==> config.mk <==
export PLATFORM = asap7
export DESIGN_NAME = cic3i32
export DESIGN_NICKNAME = d
export VERILOG_FILES = /design/src/rtl/cic_pkg.sv /design/src/rtl/cic_comb_m2.sv /design/src/rtl/cic3i32.sv
export SDC_FILE = /design/constraint.sdc
export NUM_CORES = 1
export LEC_CHECK = 0
export BUFFER_PORTS_ARGS = -buffer_cell BUFx2_ASAP7_75t_R
export CAP_MARGIN = 30
export CORE_UTILIZATION = 40
export CORNER = WC
export DETAILED_ROUTE_END_ITERATION = 10
export PLACE_DENSITY = 0.59
export SYNTH_ARGS = -nofsm -noshare
export SYNTH_HDL_FRONTEND = slang
export SYNTH_SLANG_ARGS = --single-unit
export TNS_END_PERCENT = 100
==> constraint.sdc <==
# times in ps, capacitances in fF
create_clock -name clk -period 1640 [get_ports clk]
set_input_delay 164 -clock clk [delete_from_list [all_inputs] [get_ports clk]]
set_output_delay 164 -clock clk [all_outputs]
set_load 0.5 [all_outputs]
==> src/rtl/cic_pkg.sv <==
// cic_pkg: shared constants for the 3-stage, R=32, M=2 CIC interpolator.
//   R, N, M   rate change, number of comb/integrator stages, differential delay
//   *_DEF     default widths for input, internal datapath and output
//   CNT_W     width of the low-rate phase counter (log2 R)
package cic_pkg;

  localparam int R = 32;
  localparam int N = 3;
  localparam int M = 2;

  localparam int W_IN_DEF  = 8;
  localparam int W_INT_DEF = 21;   // W_IN + log2((R*M)^N / R) = 8 + 13
  localparam int W_OUT_DEF = 10;

  localparam int CNT_W = 5;

endpackage

==> src/rtl/cic_comb_m2.sv <==
// cic_comb_m2: one low-rate comb stage, y[k] = x[k] - x[k-DM], registered.
//   clk      system clock
//   reset_n  synchronous active-low reset, clears output and delay line
//   ld       low-rate clock enable; the stage only moves when ld is high
//   din      comb input (W bits, signed)
//   dout     registered comb output (W bits, signed)
// The output register adds one low-rate sample of latency per stage.
// Differences wrap modulo 2^W on purpose: the integrators downstream undo
// any wrap as long as the final result fits.
module cic_comb_m2 #(
  parameter int W  = 21,
  parameter int DM = 2
) (
  input  logic                clk,
  input  logic                reset_n,
  input  logic                ld,
  input  logic signed [W-1:0] din,
  output logic signed [W-1:0] dout
);

  logic signed [W-1:0] dly [DM];

  always_ff @(posedge clk) begin
    if (!reset_n) begin
      dout <= '0;
      for (int k = 0; k < DM; k++) dly[k] <= '0;
    end else if (ld) begin
      dout   <= din - dly[DM-1];
      dly[0] <= din;
      for (int k = 1; k < DM; k++) dly[k] <= dly[k-1];
    end
  end

endmodule

==> src/rtl/cic3i32.sv <==
// cic3i32: three-stage CIC interpolator, rate change 32, differential delay 2.
//   clk      system clock, all logic on its rising edge
//   reset_n  synchronous active-low reset; clears counter, combs, integrators
//   x_in     low-rate input sample (W_IN, signed); sampled on the clk edge
//            where clk2 is asserted
//   clk2     one-clk low-rate strobe to the upstream source, every 32 clocks
//   y_out    high-rate output (W_OUT, signed), top bits of the last integrator
// Datapath: input register -> 3 combs at the low rate -> zero-stuff by 32 ->
// 3 integrators at the full clock rate. DC gain into i2 is 8192, so y_out
// settles to 4*x for a constant input.
module cic3i32
  import cic_pkg::*;
#(
  parameter int W_IN  = W_IN_DEF,
  parameter int W_INT = W_INT_DEF,
  parameter int W_OUT = W_OUT_DEF
) (
  input  logic                    clk,
  input  logic                    reset_n,
  input  logic signed [W_IN-1:0]  x_in,
  output logic                    clk2,
  output logic signed [W_OUT-1:0] y_out
);

  localparam logic [CNT_W-1:0] LAST = CNT_W'(R - 1);

  logic [CNT_W-1:0]        count;
  logic                    ld;
  logic signed [W_IN-1:0]  x;
  logic signed [W_INT-1:0] comb_v [N+1];
  logic signed [W_INT-1:0] u;
  logic signed [W_INT-1:0] i0, i1, i2;

  function automatic logic signed [W_INT-1:0] sxt(input logic signed [W_IN-1:0] v);
    return {{(W_INT - W_IN){v[W_IN-1]}}, v};
  endfunction

  assign ld = (count == LAST);

  // Low-rate phase: counter, strobe and input register
  always_ff @(posedge clk) begin
    if (!reset_n) begin
      count <= '0;
      clk2  <= 1'b0;
      x     <= '0;
    end else begin
      count <= count + CNT_W'(1);
      clk2  <= ld;
      if (ld) x <= x_in;
    end
  end

  // Comb section: the first comb sees the previously registered sample, so
  // every stage (including the input register) contributes one low-rate
  // sample of pipeline delay.
  assign comb_v[0] = sxt(x);

  for (genvar g = 0; g < N; g++) begin : g_comb
    cic_comb_m2 #(
      .W  (W_INT),
      .DM (M)
    ) u_comb (
      .clk     (clk),
      .reset_n (reset_n),
      .ld      (ld),
      .din     (comb_v[g]),
      .dout    (comb_v[g+1])
    );
  end

  // Zero-stuff: the last comb updates on the ld edge, so count==0 is the
  // single cycle in which its fresh value is injected into the integrators.
  always_comb begin
    u = '0;
    if (count == '0) u = comb_v[N];
  end

  // Integrator section at the full rate; modulo-2^W_INT wrap is intended
  always_ff @(posedge clk) begin
    if (!reset_n) begin
      i0 <= '0;
      i1 <= '0;
      i2 <= '0;
    end else begin
      i0 <= i0 + u;
      i1 <= i1 + i0;
      i2 <= i2 + i1;
    end
  end

  // Output: truncation to the top bits, no rounding
  assign y_out = i2[W_INT-1 -: W_OUT];

endmodule
==> impl_results.md, run 1 <==
* Mapped Nets at approximately 1.2k
* Row cnt at 76
* Non-Filler Instances at around 1.3k
* DR iter-0 viols at roughly 170
* H-tree depth at 1
* Max Clock Skew at 12.1 ps
* # IOs at 21
* Post-route cell area at 178 µm²
* Die height at roughly 23 µm
* Largest net degree at the start of global routing at 72
* Hold path endpoint: x[7]$_SDFFE_PN0P_
* Int Power at 0.176 mW
* Synth warn at 1
* Worst-Margin Slew at roughly 260 ps
* Total die area at 514 µm²
* Antenna Nets Post-Route at 0
* Slowest CP cell: DFFHQNx1
* Hold WS at approximately 47 ps
* Post-CTS setup buffers at 0
* DP Worst Slack at 841 ps
* Register area share after synthesis at 34.8%
* Worst setup margin at about 860 ps
* Register-to-register setup slack at ~860 ps
* Starting density of the core at around two fifths
* Sink Count at roughly 200
* Hold buffers post-CTS at 0
* Worst setup EP type: register
* DP HPWL at roughly 1.7 mm
* Hold Path Class: in2reg
* Max Slew Vio Count at 0
* Comb pwr share at between 3 and 4%
* Ant. Diodes at 0
* Max stage delay on crit path at roughly 110 ps
* Sw Ratio at 20.6%
* GRT Util Overall at under 10%
* Core area at 423 µm²
* Peak VDD IR at about 500 µV
* Post-CTS Resized at 0
* Reg-to-reg endpoint: i0[20]$_SDFF_PN0_
* # placed instances at between 1k and 1.5k
* Cell family with most CP delay: compound AO/OA/AOI/OAI gates
* Crit path top cell by count: AO21x1
* Power Density at between 1000 and 1500 mW/mm²
* Wire length of the first global-routing pass at 3.98 mm
* Final WL at approximately 2.4 mm
* Simple-gate share of the synthesized area at between 10% and 20%
* Async set-reset flop share out of synthesis at 0%
* Adder-Cell Fraction of Synth Area at 8.99%
* Worst-path fanout max at 17
* Hold Fails Final Rpt at 0
* Synth Flop Type: DFFHQNx1
* Post-synthesis compound-gate area fraction at 20.3%
* CTS tree: done
* Mapped Area at around 170 µm²
* Flip-flop and latch count after synthesis at 204
* R2r startpoint: count[0]$_SDFF_PN0_
* Drt first pass iters at 4
* Critical Path AT at roughly 900 ps
* Inserted Clock Buffers at 27
* CP required at 1760 ps
* CP cell instances: AND5x2 > AND3x4 > INVx1 > FAx1 > OA211x2 > AO21x1 > AO32x1 > AO21x1 > AO31x2 > AOI22x1 > OA222x2 > XNOR2x1 > AND2x2
* Number of global-route vias before repair at 8835
* Number of max-cap violations at 0
* GRT Residual Overflow at 0
* Leak at around 2600 nW
* Clock slew at reported path FFs at 23 ps
* Startpoint types: register
* Vias at just over 9k
* Avg WL per Cell at roughly 1.8 µm
* Outcome: complete, no violations
* RSZ-0062 raised after global routing: false
* Final nets at about 1.2k
* Reg2Reg Depth at 13
* Tmin final at approximately 780 ps
* Post-synthesis xor/xnor area fraction at between 10% and 20%
* Synth cell types at 40
* CTS root buf: BUFx4
* Hold Startpoint: x_in[7]
* Cell Area, Placed at roughly 170 µm²
* Clock power frac at 44.8%
* Fillers at 2032
* Synthesis-to-finish area growth at 4.40%
* WS Path Type: reg2reg
* Via density per instance at 6.87
* NetSw at 0.0464 mW
* Final TNS setup at 0 ps
* Mean Syn Cell Area at around 0.14 µm²
* WHS Path Cells at 2
* Sequential power share at between 50 and 60%
* Final worst path period share at approximately 47%
* Layout cell share with drive strength beyond 1 at between 40% and 50%
* Clock tree buffer depth at 3
* DRC Markers at 0
* Buf/Inv on CP at 1
* Endpoints failing setup at 0
* Die width at around 23 µm
* Slew headroom at a little under a fifth
* FMAX at ~1300 MHz
* PortBufs at 20
* Cells after synthesis at ~1.2k
* Clock Latency Late Sink at ~150 ps
* Gp weighted congestion at 0.536
* Largest family of logic cells by synthesized area: compound AO/OA/AOI/OAI gates
-- routing by layer --
layer	routed length, µm	vias up	track usage, %
M1	-	3916	-
M7	0	-	0
M2	1040	5088	13.1
M3	1190	157	12.0
M6	0	0	0
M5	66	0	1.26
M4	83	58	1.26
-- power groups by stage --
stage | Sequential [mW] | Clock [mW] | Combinational [mW]
after detailed placement | 0.121 | 0 | 0.00717
after floorplan | 0.121 | 0 | 0.00684
after CTS | 0.117 | 0.103 | 0.00717
final | 0.117 | 0.101 | 0.00704
after global routing | 0.117 | 0.107 | 0.00741
after global placement | 0.121 | 0 | 0.00716
-- flip-flops by register name (all words and copies together) (netlist names) --
register	cells
g_comb.u_comb.dly	76
g_comb.u_comb.dout	51
i0	21
i1	21
i2	21
x	8
count	5
clk2	1
-- metrics by stage --
step	total power, mW	util (%)
floorplan	0.128	-
global placement	0.128	40.5
detailed placement	0.128	40.5
CTS	0.227	42.1
global route	0.231	42.1
finish	0.225	42.1
-- cells by family (layout without fill, tap and decap cells) --
family | count (synthesis) | in the layout
AO/OA/AOI/OAI | 271 | 271
XOR/XNOR | 171 | 171
adder cells (fa/ha/maj) | 107 | 107
buffers and inverters | 186 | 181
flip-flops | 204 | 204
AND/OR/NAND/NOR | 255 | 255
-- synthesized netlist by cell type (3+ instances only) --
library cell	count	area (µm²)
INVx1	107	4.68
AO221x1	4	0.583
OA22x2	8	1.17
AO31x2	4	0.933
OAI22x1	97	14.1
XNOR2x2	101	16.2
OR2x2	50	4.37
AO22x1	38	4.99
NOR2x1	27	2.36
OAI21x1	16	1.87
OR3x1	16	1.40
AOI21x1	10	1.17
OA21x2	41	4.18
AND3x1	17	1.49
AND2x2	86	7.52
OA211x2	8	0.933
XOR2x2	65	10.4
BUFx3	4	0.350
XNOR2x1	4	0.700
AO21x1	35	3.06
NAND2x1	42	3.67
DFFHQNx1	204	59.5
AND4x1	5	0.510
MAJx2	89	11.7
NOR3x1	3	0.481
FAx1	18	3.67
BUFx2	75	5.47
-- final cells by class --
type                            count  area, µm²  area share (%)
Timing Repair Buffer               26       2.03            1.14
Tap cell                          152       4.43            2.49
Sequential cell                   204       59.5            33.4
Inverter                          107       4.69            2.63
Multi-Input combinational cell    804        101            56.5
Clock inverter                      1      0.117          0.0654
Clock buffer                       47       6.75            3.79
-- worst reg2reg max path: stages, from the launching register on --
cell	delay [ps]
DFFHQNx1	109
AND5x2	88
AND3x4	68
INVx1	23
FAx1	48
OA211x2	66
AO21x1	33
AO32x1	58
AO21x1	53
AO31x2	42
AOI22x1	36
OA222x2	61
XNOR2x1	34
AND2x2	30
-- cells in the final DEF, fill, tap and decap left out, drive strengths merged, types with 41 or more instances in the layout --
master  synthesis  final
MAJ            89     89
XNOR2         105    105
OAI22          97     97
BUF            79     73
OR2            50     50
NAND2          42     42
XOR2           66     66
DFFHQN        204    204
OA21           41     41
AND2           88     88
INV           107    108
-- worst max path at each step --
stage / startpoint / endpoint / slack [ps] / depth (start not counted)
after detailed placement: reset_n / g_comb[0].u_comb.dly[0][22]$_SDFFCE_PN0P_ / 841 / 6
after global placement: reset_n / g_comb[0].u_comb.dly[0][1]$_SDFFCE_PN0P_ / 851 / 6
after floorplan: g_comb[0].u_comb.dout[0]$_SDFFE_PN0P_ / g_comb[1].u_comb.dout[15]$_SDFFE_PN0P_ / 919 / 14
after CTS: count[0]$_SDFF_PN0_ / i0[20]$_SDFF_PN0_ / 860 / 13
after global routing: count[0]$_SDFF_PN0_ / i0[20]$_SDFF_PN0_ / 836 / 13
final: count[0]$_SDFF_PN0_ / i0[20]$_SDFF_PN0_ / 864 / 13
(Power assumes the default switching activity.)
==> inputs of run 2 (changes only) <==
==> constraint.sdc (replaced) <==
# times in ps, capacitances in fF
create_clock -name clk -period 780 [get_ports clk]
set_input_delay 78 -clock clk [delete_from_list [all_inputs] [get_ports clk]]
set_output_delay 78 -clock clk [all_outputs]
set_load 0.5 [all_outputs]
==> impl_results.md, run 2 (synthesized netlist as in run 1, its figures left out) <==
* Antenna Nets Post-Route at 0
* Via density per instance at between 6 and 7
* Avg WL per Cell at approximately 1.7 µm
* Top reg by flops: g_comb.u_comb.dly
* Max stage delay on crit path at roughly 95 ps
* Hold WS at 15.4 ps
* CTS root buf: BUFx4
* RSZ-0062 raised after global routing: false
* CTS tree: done
* Hold Fails Final Rpt at 0
* DP HPWL at approximately 1.7 mm
* Worst-Margin Slew at ~250 ps
* Max Slew Vio Count at 0
* Inserted Clock Buffers at 27
* Routed wl M4 at 93 µm
* Tmin final at 742 ps
* Die width at between 20 and 25 µm
* Largest net degree at the start of global routing at 47
* CP required at approximately 900 ps
* Core area at approximately 420 µm²
* GRT Residual Overflow at 0
* Wire length of the first global-routing pass at ~4 mm
* DR iter-0 viols at ~190
* Max Clock Skew at 15.0 ps
* Core Util, Final at between 40% and 50%
* PortBufs at 20
* Slew headroom at a little under a quarter
* Peak VDD IR at about 1100 µV
* Critical Path AT at approximately 860 ps
* Ant. Diodes at 0
* Clock Latency Late Sink at about 150 ps
* Final nets at between 1k and 1.5k
* Reg2Reg Depth at 13
* M3 wire length at 1.17 mm
* H-tree depth at 1
* Row cnt at 76
* DRC Markers at 0
* Starting density of the core at around 40%
* Startpoint types: register
* Post-CTS Resized at 0
* GRT Util Overall at between 5 and 6%
* Final WL at 2.38 mm
* Fillers at between 2k and 2.5k
* Drt first pass iters at 4
* Die height at between 20 and 25 µm
* Number of global-route vias before repair at 8797
* Most frequent cells in the layout: DFFHQNx1, INVx1, XNOR2x2
* Worst-path fanout max at 4
* WHS Path Cells at 4
* WL M2 at ~1.1 mm
* Final worst path period share at approximately 95%
* Clock slew at reported path FFs at between 20 and 25 ps
* Tot Pwr at 0.459 mW
* Synthesis-to-finish area growth at 5.59%
* FMAX at about 1300 MHz
* Number of max-cap violations at 0
* Final TNS setup at 0 ps
* Crit path top cell by count: MAJx2
* Endpoints failing setup at 0
* WS Path Type: reg2reg
* Gp weighted congestion at roughly 0.53
* Worst setup EP type: register
* Max reg flops at 76
* Slowest CP cell: DFFHQNx1
* Commonest non-fill, non-tap cell in the layout: DFFHQNx1
* Leak at between 2000 and 3000 nW
* Vias at roughly 9.4k
* Clock tree buffer depth at 3
* Biggest regs: g_comb.u_comb.dly x76, g_comb.u_comb.dout x51
* Outcome: complete, no violations
* Sink Count at about 200
* CP cell instances: INVx1 > AND2x2 > FAx1 > MAJx2 > MAJx2 > MAJx2 > MAJx2 > MAJx2 > MAJx2 > FAx1 > INVx1 > FAx1 > OAI22x1
* Layout cell share with drive strength beyond 1 at 46.5%
* Hold Path Class: in2reg
* # IOs at 21
* Power Density at about 2500 mW/mm²
* Total die area at between 500 and 600 µm²
[run 2: cell types whose count changed in the layout (fill, tap and decap cells not counted)]
cell | before | now
BUFx2 | 29 | 66
BUFx5 | 1 | 2
BUFx3 | 1 | 2
BUFx10 | 2 | 0
BUFx4f | 12 | 8
[run 2: what timing repair did]
action | CTS | global route
hold buffers | 17 | 7
endpoints found under the setup margin | 0 | 1
setup buffers | 0 | 1
endpoints found under the hold margin | 14 | 7
[run 2: critical path: cells and delay by family, from the launching register on]
| family | cells | cell delay, ps |
|---|---|---|
| adder cells (fa/ha/maj) | 9 | 457 |
| flip-flops | 1 | 95 |
| buffers and inverters | 2 | 86 |
| AND/OR/NAND/NOR | 1 | 37 |
| AO/OA/AOI/OAI | 1 | 33 |
[run 2: layout make-up]
cell class              count  area (µm²)  area share, %
well taps                 152        4.43           2.46
inverters                 107        4.69           2.60
flip-flops and latches    204        59.5           33.0
multi-input cells         804         101           55.9
clock inverters             1       0.117         0.0647
repair buffers             61        4.64           2.57
clock buffers              45        6.17           3.42
[run 2: report_power, final]
part / switching (mW) / internal (mW)
clock network: 0.0867 / 0.112
logic: 0.00915 / 0.00408
registers: 0.000492 / 0.245
[run 2: per-stage QoR]
| step | cell area, µm² | setup slack, ps | instances |
|---|---|---|---|
| 2_1_floorplan | 171 | 59.0 | 1194 |
| 3_3_place_gp | 172 | 40.5 | 1303 |
| 3_5_place_dp | 172 | 36.8 | 1303 |
| 4_1_cts | 180 | 30.0 | 1366 |
| 5_1_grt | 180 | 5.57 | 1374 |
| 6_report | 180 | 38.4 | 1374 |
[run 2: final timing paths]
kind / startpoint / slack [ps] / endpoint
worst max-delay path: g_comb[1].u_comb.dly[0][21]$_SDFFCE_PN0P_ / 38 / g_comb[1].u_comb.dout[10]$_SDFFE_PN0P_
worst min register to register: g_comb[2].u_comb.dly[0][20]$_SDFFCE_PN0P_ / 76 / g_comb[2].u_comb.dly[0][41]$_SDFFCE_PN0P_
worst min-delay path: x_in[4] / 15 / x[4]$_SDFFE_PN0P_
worst max register to register: g_comb[1].u_comb.dly[0][21]$_SDFFCE_PN0P_ / 38 / g_comb[1].u_comb.dout[10]$_SDFFE_PN0P_
[run 2: routing by layer]
metal	vias to the layer above	share of wire (%)	global-route usage, %
M2	5202	44	13.6
M7	-	0	0
M6	0	0	0
M4	54	3.9	1.32
M5	0	2.6	1.15
M3	162	49	11.5
M1	3985	-	-
==> inputs of run 3 (changes only) <==
--- a/config.mk
+++ b/config.mk
@@ -11,6 +11,7 @@
 export CORNER = WC
 export DETAILED_ROUTE_END_ITERATION = 10
 export PLACE_DENSITY = 0.59
+export RECOVER_POWER = 50
 export SYNTH_ARGS = -nofsm -noshare
 export SYNTH_HDL_FRONTEND = slang
 export SYNTH_SLANG_ARGS = --single-unit
==> impl_results.md, run 3 (synthesized netlist as in run 1, its figures left out) <==
* Leak at 2590 nW
* Endpoints failing setup at 0
* Final nets at between 1k and 1.5k
* Largest net degree at the start of global routing at 47
* Clock power frac at a little over two fifths
* Worst setup margin at slightly below 40 ps
* Max Clock Skew at about 15 ps
* Worst-Margin Slew at between 300 and 400 ps
* Tmin final at roughly 740 ps
* H-tree depth at 1
* DP HPWL at between 1.5 and 2 mm
* Clock slew at reported path FFs at between 20 and 25 ps
* # IOs at 21
* Die height at 22.7 µm
* Row cnt at 76
* WS Path Type: reg2reg
* Vias at 9462
* Int Power at 0.360 mW
* NetSw at between 0.09 and 0.1 mW
* Number of global-route vias before repair at 8797
* RSZ-0062 raised after global routing: false
* Sink Count at ~200
* Hold Fails Final Rpt at 0
* Worst setup EP type: register
* Final worst path period share at approximately 95%
* Antenna Nets Post-Route at 0
* Slew headroom at -13.3%
* PortBufs at 20
* Post-CTS Resized at 0
* Final WL at 2.39 mm
* GRT Residual Overflow at 0
* CTS tree: done
* Drt first pass iters at 4
* Worst-path fanout max at 4
* Outcome: finished with violations
* Clock Latency Late Sink at about 150 ps
* Clock tree buffer depth at 3
* Startpoint types: register
* Layout cell share with drive strength beyond 1 at 46.3%
* Critical Path AT at around 860 ps
* Sequential power share at 53.4%
* FMAX at about 1400 MHz
* Final TNS setup at 0 ps
* DRC Markers at 0
* Number of max-cap violations at 0
* Core area at 423 µm²
* Power Density at around 2500 mW/mm²
* Violated checks: slew limit
* Sw Ratio at 21.0%
* WHS Path Cells at 4
* Reg2Reg Depth at 13
* Peak VDD IR at approximately 1100 µV
* Total die area at 514 µm²
* Starting density of the core at 40.3%
* Hold Path Class: in2reg
* Commonest non-fill, non-tap cell in the layout: DFFHQNx1
* Via density per instance at around 7
* Most frequent cells in the layout: DFFHQNx1, INVx1, XNOR2x2
* Synthesis-to-finish area growth at 5.47%
* Gp weighted congestion at approximately 0.53
* CP required at between 800 and 900 ps
* CTS root buf: BUFx4
* GRT Util Overall at 5.67%
* Ant. Diodes at 0
* Comb pwr share at 3.3%
* Max Slew Vio Count at slightly below 80
* Die width at 22.7 µm
* Inserted Clock Buffers at 27
* Max reg flops at 76
* Biggest regs: g_comb.u_comb.dly x76, g_comb.u_comb.dout x51
* Wire length of the first global-routing pass at between 3 and 4 mm
* Avg WL per Cell at about 1.7 µm
* Top reg by flops: g_comb.u_comb.dly
* DR iter-0 viols at between 150 and 200
* DP Worst Slack at between 30 and 40 ps
[run 3: changes by cell type in the layout (fill, tap and decap cells not counted)]
cell	before	now
AND5x2	1	0
INVx2	1	0
AND5x1	1	2
BUFx3	2	1
BUFx2	66	67
INVx1	106	107
[run 3: worst max-delay path, cell delays in order (launching register included)]
cell	delay [ps]
DFFHQNx1	95
INVx1	20
AND2x2	37
FAx1	39
MAJx2	54
MAJx2	46
MAJx2	45
MAJx2	47
MAJx2	45
MAJx2	45
FAx1	46
INVx1	66
FAx1	90
OAI22x1	33
[run 3: per-stage QoR]
stage          instance area, µm²  total power [mW]  utilization (%)  hold WS [ps]  cells
2_1_floorplan                 171             0.266                -          75.4   1194
3_3_place_gp                  172             0.268             40.7          76.9   1303
3_5_place_dp                  172             0.268             40.7          78.3   1303
4_1_cts                       180             0.463             42.5          3.45   1366
5_1_grt                       180             0.473             42.6          2.16   1374
6_report                      180             0.459             42.6          15.3   1374
[run 3: timing repair]
action | CTS | global route
endpoints found under the hold margin | 14 | 7
setup buffers | 0 | 1
hold buffers | 17 | 7
setup endpoints to repair | 0 | 1
[run 3: per-layer routing]
layer,GRT usage (%),wire length (µm),vias up
M3,11.5,1170,169
M4,1.32,96,53
M2,13.6,1060,5255
M6,0,0,0
M1,-,-,3985
M5,1.15,58,0
M7,0,0,-
[run 3: power by group through the flow]
| stage | Combinational, mW | Sequential (mW) | Clock (mW) |
|---|---|---|---|
| floorplan | 0.0122 | 0.254 | 0 |
| global placement | 0.0139 | 0.254 | 0 |
| detailed placement | 0.0139 | 0.254 | 0 |
| CTS | 0.0150 | 0.245 | 0.203 |
| global route | 0.0160 | 0.245 | 0.212 |
| finish | 0.0151 | 0.245 | 0.199 |
[run 3: cell type report]
cell class | instances | area [µm²]
clock inverter | 1 | 0.117
tap | 152 | 4.43
multi-input combinational | 804 | 101
sequential | 204 | 59.5
clock buffer | 45 | 6.17
timing repair buffer | 61 | 4.62
fill | 2030 | 243
inverter | 107 | 4.68
[run 3: path summary, 6_finish.rpt]
path                                                   from                                         to  slack, ps
hold reg to reg   g_comb[2].u_comb.dly[0][20]$_SDFFCE_PN0P_  g_comb[2].u_comb.dly[0][41]$_SDFFCE_PN0P_         76
setup / recovery  g_comb[1].u_comb.dly[0][21]$_SDFFCE_PN0P_     g_comb[1].u_comb.dout[10]$_SDFFE_PN0P_         39
hold / removal                                      x_in[4]                          x[4]$_SDFFE_PN0P_         15
setup reg to reg  g_comb[1].u_comb.dly[0][21]$_SDFFCE_PN0P_     g_comb[1].u_comb.dout[10]$_SDFFE_PN0P_         39
